**config.mk**
```make
export PLATFORM = ihp-sg13g2
export DESIGN_NAME = fir_coeff_host_seq
export DESIGN_NICKNAME = d
export VERILOG_FILES = /design/src/rtl/fir_coeff_host_seq.sv
export SDC_FILE = /design/constraint.sdc
export NUM_CORES = 1
export LEC_CHECK = 0
export ABC_CLOCK_PERIOD_IN_PS = 2550
export BUFFER_PORTS_ARGS = -buffer_cell sg13g2_buf_4
export CAP_MARGIN = 5
export CORE_MARGIN = 20
export CORE_UTILIZATION = 30
export CTS_CLUSTER_DIAMETER = 100
export DETAILED_ROUTE_END_ITERATION = 8
export GPL_TIMING_DRIVEN = 0
export PLACE_DENSITY = 0.57
export SLEW_MARGIN = 20
export SYNTH_ARGS = -nofsm -noshare
export SYNTH_HDL_FRONTEND = slang
export SYNTH_SLANG_ARGS = --single-unit
```
**constraint.sdc**
```tcl
create_clock -name iClk_12M -period 2.55 [get_ports iClk_12M]
set_input_delay 0.3825 -clock iClk_12M [delete_from_list [all_inputs] [get_ports iClk_12M]]
set_output_delay 0.3825 -clock iClk_12M [all_outputs]
set_load 0.02 [all_outputs]
```
**src/rtl/fir_coeff_host_seq.sv**
```systemverilog
// Host-side sequencer for the FIR controller's coefficient-RAM command port.
// Loads P_NUM_TAPS coefficients over valid/ready, then issues one read burst per sample strobe.
//
// state   | meaning
// S_IDLE  | nothing loaded yet, strobes ignored
// S_ARM   | controller armed for update, waiting for first coefficient
// S_WRITE | burst-writing coefficients, addr = accept index
// S_WEND  | one-cycle end of load, hand controller back to read mode
// S_RUN   | loaded, waiting for a strobe or a reload
// S_READ  | read burst over addr 0..N-1
module fir_coeff_host_seq #(
    parameter int P_NUM_TAPS = 33
) (
    input  logic        iClk_12M,
    input  logic        iRsn,
    input  logic        iLoadReq,
    input  logic        iCoeffValid,
    input  logic [15:0] iCoeffData,
    output logic        oCoeffReady,
    input  logic        iSampleStrobe,
    output logic        oCoeffiUpdateFlag,
    output logic        oCsnRam,
    output logic        oWrnRam,
    output logic [5:0]  oAddrRam,
    output logic [15:0] oWrDtRam,
    output logic        oLoadDone,
    output logic        oSampleDone,
    output logic        oSampleDrop,
    output logic        oCoeffValidTab
);

    localparam logic [5:0] LAST_ADDR = 6'(P_NUM_TAPS - 1);
    localparam logic [6:0] NUM_TAPS  = 7'(P_NUM_TAPS);

    typedef enum logic [2:0] {
        S_IDLE,
        S_ARM,
        S_WRITE,
        S_WEND,
        S_RUN,
        S_READ
    } state_t;

    state_t      state_q, state_d;
    logic        flag_q, flag_d;
    logic        csn_q, csn_d;
    logic        wrn_q, wrn_d;
    logic [5:0]  addr_q, addr_d;
    logic [15:0] data_q, data_d;
    logic        ready_q, ready_d;
    logic        load_done_q, load_done_d;
    logic        sample_done_q, sample_done_d;
    logic        sample_drop_q, sample_drop_d;
    logic        valid_tab_q, valid_tab_d;
    logic        strobe_pend_q, strobe_pend_d;
    logic        load_pend_q, load_pend_d;
    logic [6:0]  acc_cnt_q, acc_cnt_d;
    logic        accept;

    always_comb begin
        accept        = iCoeffValid && ready_q;
        state_d       = state_q;
        addr_d        = addr_q;
        data_d        = data_q;
        acc_cnt_d     = acc_cnt_q;
        strobe_pend_d = strobe_pend_q;
        load_pend_d   = load_pend_q;
        valid_tab_d   = valid_tab_q;
        load_done_d   = 1'b0;
        sample_done_d = 1'b0;
        sample_drop_d = 1'b0;

        case (state_q)
            S_IDLE: begin
                if (iLoadReq) state_d = S_ARM;
            end
            S_ARM: begin
                sample_drop_d = iSampleStrobe;
                if (accept) begin
                    state_d   = S_WRITE;
                    addr_d    = 6'd0;
                    data_d    = iCoeffData;
                    acc_cnt_d = 7'd1;
                end
            end
            S_WRITE: begin
                sample_drop_d = iSampleStrobe;
                // All N accepted means addr N-1 has now been on the bus for a cycle.
                if (acc_cnt_q == NUM_TAPS) begin
                    state_d     = S_WEND;
                    addr_d      = 6'd0;
                    data_d      = 16'd0;
                    load_done_d = 1'b1;
                    valid_tab_d = 1'b1;
                end else if (accept) begin
                    addr_d    = acc_cnt_q[5:0];
                    data_d    = iCoeffData;
                    acc_cnt_d = acc_cnt_q + 7'd1;
                end
            end
            S_WEND: begin
                sample_drop_d = iSampleStrobe;
                state_d       = S_RUN;
            end
            S_RUN: begin
                if (iLoadReq || load_pend_q) begin
                    // A reload latched during a burst discards the strobe queued behind it.
                    state_d       = S_ARM;
                    sample_drop_d = load_pend_q && strobe_pend_q;
                    strobe_pend_d = 1'b0;
                    load_pend_d   = 1'b0;
                end else if (iSampleStrobe || strobe_pend_q) begin
                    state_d       = S_READ;
                    addr_d        = 6'd0;
                    strobe_pend_d = iSampleStrobe && strobe_pend_q;
                end
            end
            S_READ: begin
                if (iLoadReq) load_pend_d = 1'b1;
                if (iSampleStrobe) begin
                    if (strobe_pend_q) sample_drop_d = 1'b1;
                    else               strobe_pend_d = 1'b1;
                end
                if (addr_q == LAST_ADDR) begin
                    state_d       = S_RUN;
                    addr_d        = 6'd0;
                    sample_done_d = 1'b1;
                end else begin
                    addr_d = addr_q + 6'd1;
                end
            end
            default: state_d = S_IDLE;
        endcase

        flag_d = 1'b0;
        csn_d  = 1'b1;
        wrn_d  = 1'b1;
        case (state_d)
            S_ARM:   begin flag_d = 1'b1; wrn_d = 1'b0; end
            S_WRITE: begin flag_d = 1'b1; csn_d = 1'b0; wrn_d = 1'b0; end
            S_READ:  csn_d = 1'b0;
            default: ;
        endcase

        ready_d = (state_d == S_ARM) || ((state_d == S_WRITE) && (acc_cnt_d < NUM_TAPS));
    end

    always_ff @(posedge iClk_12M) begin
        if (!iRsn) begin
            state_q       <= S_IDLE;
            flag_q        <= 1'b0;
            csn_q         <= 1'b1;
            wrn_q         <= 1'b1;
            addr_q        <= 6'd0;
            data_q        <= 16'd0;
            ready_q       <= 1'b0;
            load_done_q   <= 1'b0;
            sample_done_q <= 1'b0;
            sample_drop_q <= 1'b0;
            valid_tab_q   <= 1'b0;
            strobe_pend_q <= 1'b0;
            load_pend_q   <= 1'b0;
            acc_cnt_q     <= 7'd0;
        end else begin
            state_q       <= state_d;
            flag_q        <= flag_d;
            csn_q         <= csn_d;
            wrn_q         <= wrn_d;
            addr_q        <= addr_d;
            data_q        <= data_d;
            ready_q       <= ready_d;
            load_done_q   <= load_done_d;
            sample_done_q <= sample_done_d;
            sample_drop_q <= sample_drop_d;
            valid_tab_q   <= valid_tab_d;
            strobe_pend_q <= strobe_pend_d;
            load_pend_q   <= load_pend_d;
            acc_cnt_q     <= acc_cnt_d;
        end
    end

    assign oCoeffReady       = ready_q;
    assign oCoeffiUpdateFlag = flag_q;
    assign oCsnRam           = csn_q;
    assign oWrnRam           = wrn_q;
    assign oAddrRam          = addr_q;
    assign oWrDtRam          = data_q;
    assign oLoadDone         = load_done_q;
    assign oSampleDone       = sample_done_q;
    assign oSampleDrop       = sample_drop_q;
    assign oCoeffValidTab    = valid_tab_q;

endmodule

```
**Yosys cells after proc, flatten, opt, wreduce, memory -nomap -nowiden**

Index checks and enable logic that the tools add are counted.

- Equal/unequal tests: 18
- Mux-type cells: 37
- Reduce and logical (&&, ||, !) cells: 20
- Add/subtract/negate cells: 2
- Magnitude comparators: 1

Operators by type and width:

| kind | number |
|---|---|
| $mux W6 | 6 |
| $mux W16 | 2 |
| $pmux W16 S2 | 1 |
| $pmux W6 S4 | 1 |
| $mux W7 | 3 |
| $mux W3 | 6 |
| $pmux W3 S6 | 1 |
| $pmux W7 S2 | 1 |
| $mux W1 | 13 |
| $ne A2 B2 Y1 const B | 6 |
| $eq A3 B2 Y1 const B | 3 |
| $eq A3 B3 Y1 const B | 3 |
| $add A7 B1 Y7 const B | 1 |
| $eq A7 B6 Y1 const B | 1 |
| $lt A7 B6 Y1 const B | 1 |
| $add A6 B1 Y6 const B | 1 |
| $eq A3 B1 Y1 const B | 2 |
| $eq A6 B6 Y1 const B | 1 |
| $ne A3 B3 Y1 const B | 2 |
| $reduce_and A2 Y1 | 3 |
| $reduce_and A3 Y1 | 2 |
| $reduce_and A5 Y1 | 1 |
| $logic_and A1 B1 Y1 | 4 |
| $pmux W1 S2 | 2 |
| 7 further kinds | 11 |

- Flip-flop bits (word level): 42
- Word-level logic and storage cells: 92
- Output and inout bits: 30

**Depth between registers and ports, before layout**

- Depth in word-level cells: 7
- Depth in mapped cells: 8
- Depth with buffers taken out: 6

**Least setup slack after synthesis**

Ideal clock, no wire load.

- Path kind: input-to-reg
- Start: input iCoeffValid
- End: register addr_q[1] (netlist: oAddrRam[1])
- Stages on the path: 8
- Path slack: 1.251 ns
- Arrival time: 1.172 ns
- Library setup time: 0.126 ns
- Path through: and2_1 buf_1 a21oi_1 or3_1 a21o_1 buf_2 or2_1 a21oi_1

- Word-level cells in the longest chain between the ends: 3
- Elaborated cells between the ends (all ways): 4

Ends and longest elaborated chain:

| element | line | RTL |
|---|---|---|
| start, declared | 17 | `input logic iCoeffValid,` |
| $logic_and A1 B1 Y1 (*) | 61 | `accept = iCoeffValid && ready_q;` |
| $ne A3 B3 Y1 (no line) or $ne A2 B2 Y1 (tied branches) | - |  |
| $reduce_and A5 Y1 (no line) (*) | - |  |
| end signal, assigned | 169 | `addr_q <= addr_d;` |
| end, declared | 48 | `logic [5:0] addr_q, addr_d;` |

Mark *: on every way between the ends. The rest lies on a longest branch, timed or not.
A chain may end at the register's enable or synchronous reset.

**Final worst setup path**

- Start: register state_q[2]
- End: register data_q[11] (netlist: oWrDtRam[11])

- Word-level cells in the longest chain between the ends: 2
- Elaborated cells between the ends (all ways): 4

Ends and longest elaborated chain:

| element | line | RTL |
|---|---|---|
| start, declared | 44 | `state_t state_q, state_d;` |
| start signal, assigned | 165 | `state_q <= state_d;` |
| $eq A3 B2 Y1 or $eq A3 B1 Y1 (tied branches) | 73 | `case (state_q)` |
| $pmux W16 S2 or $reduce_bool A2 Y1 (tied branches) | - |  |
| end signal, assigned | 170 | `data_q <= data_d;` |
| end, declared | 49 | `logic [15:0] data_q, data_d;` |

Several ways; a longest one is shown, not always the timed one.

==> metrics.yaml <==
drt-wirelength-per-cell_um: 22.78
peakVddDrop_mv: 3.292
synth_top_cell_area_share: 0.5014
drive_gt1_frac: 0.1931
start_util: 0.3103
clk_pin_slew_worst_paths_ps: 50
synth_compound_area_frac: 0.1427
synth_cell_types: 36
slew_headroom: 0.8870
dieArea_sq_um: 24640
synth.avg_cell_area_sq_um: 15.66
syn_inst: 262
place_area_sq_um: 5200
reg2reg_depth: 9
synth_top_area_cell: "dfrbpq_1"
worstSetupEndpointType: "flip-flop"
stdcell_count: 378
dp_hpwl_um: 6763
num_vias: 2065
num_tap_cells: 0
hold_viol: 0
finalCriticalPeriod_ps: 1624
num_antenna_cells: 0
area_delta_synth_final_pct: 30.68
muxShareOfSynthArea: 0.008842
yosys_register_bits: 42
groute.usage.overall: 0.04832
cp_num_buf_inv: 4
cts_resized: 0
worst_slew_pin_slew_ps: 283.4
final_cell_mix: "60 x buf_4, 44 x nand2_1, 42 x dfrbpq_1, 42 x tiehi, 30 x a21oi_1"
min_path_type: "flip-flop to flip-flop"
whs_path_depth: 2
cts.sinks: 42
postCtsSetupBuffers: 0
cp_data_required_time_ps: 2660
drv_fanout: 0
cp_max_fo: 8
cp.arrival_ps: 1730
synth_area_sq_um: 4104
p_total_mw: 1.332
cap_violations: 0
grt_pass1_wl_um: 13110
grt_setup_unrepaired: "no"
slowest_delay_ps: 210
cts_tree: "built"
cp_top_family: "simple AND/OR/NAND/NOR gates"
ant_nets: 0
setup_viol: 0
layout_commonest_cell: "buf_4"
route.detailed.drc: 0
power_density_nw_per_um2: 248.3
synthTopCellsByArea: "dfrbpq_1 50%, nand2_1 7.8%, a21oi_1 6.6%"
clk_latency_ps: 230
ff_latch_area_sq_um: 2058
startpoint: "state_q[2]"
yosys_warnings: 1
drt-total-wl_um: 8610
nets: 395
antenna_found_initial: 0
core_sq_um: 13230
fillers: 849
setup_tns_ps: 0
final_cell_area_sq_um: 5363
slew_viol_final: 0
synth_ff_type: "dfrbpq_1"
drt-vias-per-instance: 5.463
synth_xor_area_frac: 0.007074
cts_root_buffer: "buf_4"
ys_seq_area_frac: 0.5014
clock-skew-final_ps: 6.654
postCtsHoldBufs: 0
leakagePower_nw: 514.0
fin_crit_sh: 0.6369
worstSetupPathType: "flip-flop to flip-flop"
crit_chain: "buf_2 > buf_1 > or2_1 > nor2_1 > nand2_1 > nand2_1 > buf_2 > buf_1 > a21oi_1"
cp-start-kind: "flip-flop"
ios: 51
synth_simple_gate_area_frac: 0.2944
gp_congestion: 0.4884
die_h_um: 157.0
dp_cells: 363
firstDrtPassIters: 4
htree_levels: 3
row_count: 30
cp.depth: 9
outcome: "completed"
synth_comb_area_leader: "simple AND/OR/NAND/NOR gates"
multi_input_area_sq_um: 1860
numCtsBuffers: 9
r2r_start: "state_q[2]"
grt-ovfl-total: 0
clockBufferDepth: 2
die_w_um: 157.0
hp-start: "oWrDtRam[6]"
fmax_mhz: 615.7
grt_pass1_vias: 2109
grt_max_degree: 9
drt_iter0_markers: 95
port_buffers: 50
slowest_stage: "dfrbpq_1"
-- area by class of cell --
cell class                      instances  share of cell area
Buffer                                 13             0.02605
Timing Repair Buffer                   60              0.1488
Sequential cell                        42              0.3836
Inverter                                7            0.007442
Multi-Input combinational cell        199              0.3468
Clock buffer                            9             0.02436
Tie cell                               42             0.05683
Clock inverter                          6            0.006089
-- state kept, by name (all words and copies together) (netlist names), 3 cells and up --
name / count
acc_cnt_q: 7
oAddrRam: 6
oWrDtRam: 16
state_q: 3
-- tightest hold or removal path: cells and delay by family (launching register included) --
kind,cells,cell delay [ps]
AO/OA/AOI/OAI,1,50
flip-flops,1,180
AND/OR/NAND/NOR,1,40
-- synth_stat cells (6+ instances only) --
| master | n |
|---|---|
| a21oi_1 | 30 |
| a22oi_1 | 6 |
| and2_1 | 13 |
| and3_1 | 7 |
| buf_1 | 7 |
| dfrbpq_1 | 42 |
| inv_1 | 6 |
| nand2_1 | 44 |
| nor2_1 | 24 |
| nor2b_1 | 6 |
| o21ai_1 | 14 |
| or2_1 | 6 |
-- worst paths after layout --
| path | endpoint | slack (ps) |
|---|---|---|
| worst max-delay path | oWrDtRam[11] | 930 |
| worst min-delay path | oWrDtRam[6] | 300 |
| worst max register to register | oWrDtRam[11] | 930 |
| worst min register to register | oWrDtRam[6] | 300 |
-- stage by stage --
step	hold WS, ps	setup slack (ps)	util
after CTS	300.7	938.7	0.4055
final	300.5	925.8	0.4055
after floorplan	312.1	1251	-
after detailed placement	290.7	915.0	0.3931
after global placement	288.8	1017	0.3877
after global routing	296.3	772.1	0.4055
-- per-layer routing --
metal   global-route usage  routed length [um]  up-vias
Metal2              0.1128                4253      918
Metal5                   0                   4        -
Metal4                   0                 175        2
Metal1                   -                   -     1118
Metal3             0.08360                4175       27
-- logic make-up (layout without fill, tap and decap cells) --
family / count (synthesis) / count (layout)
flops: 42 / 42
buf+inv: 20 / 95
simple gates: 136 / 136
xor+xnor: 2 / 2
mux: 2 / 2
compound gates: 59 / 59
other cells: 1 / 42
-- where the power goes --
group          internal [mW]  total, mW  switching [mW]
combinational         0.0536      0.118          0.0647
clock                  0.137      0.296           0.158
sequential             0.908      0.918         0.00963
total                   1.10       1.33           0.233
Note: power is estimated with default switching activity, not from simulation.
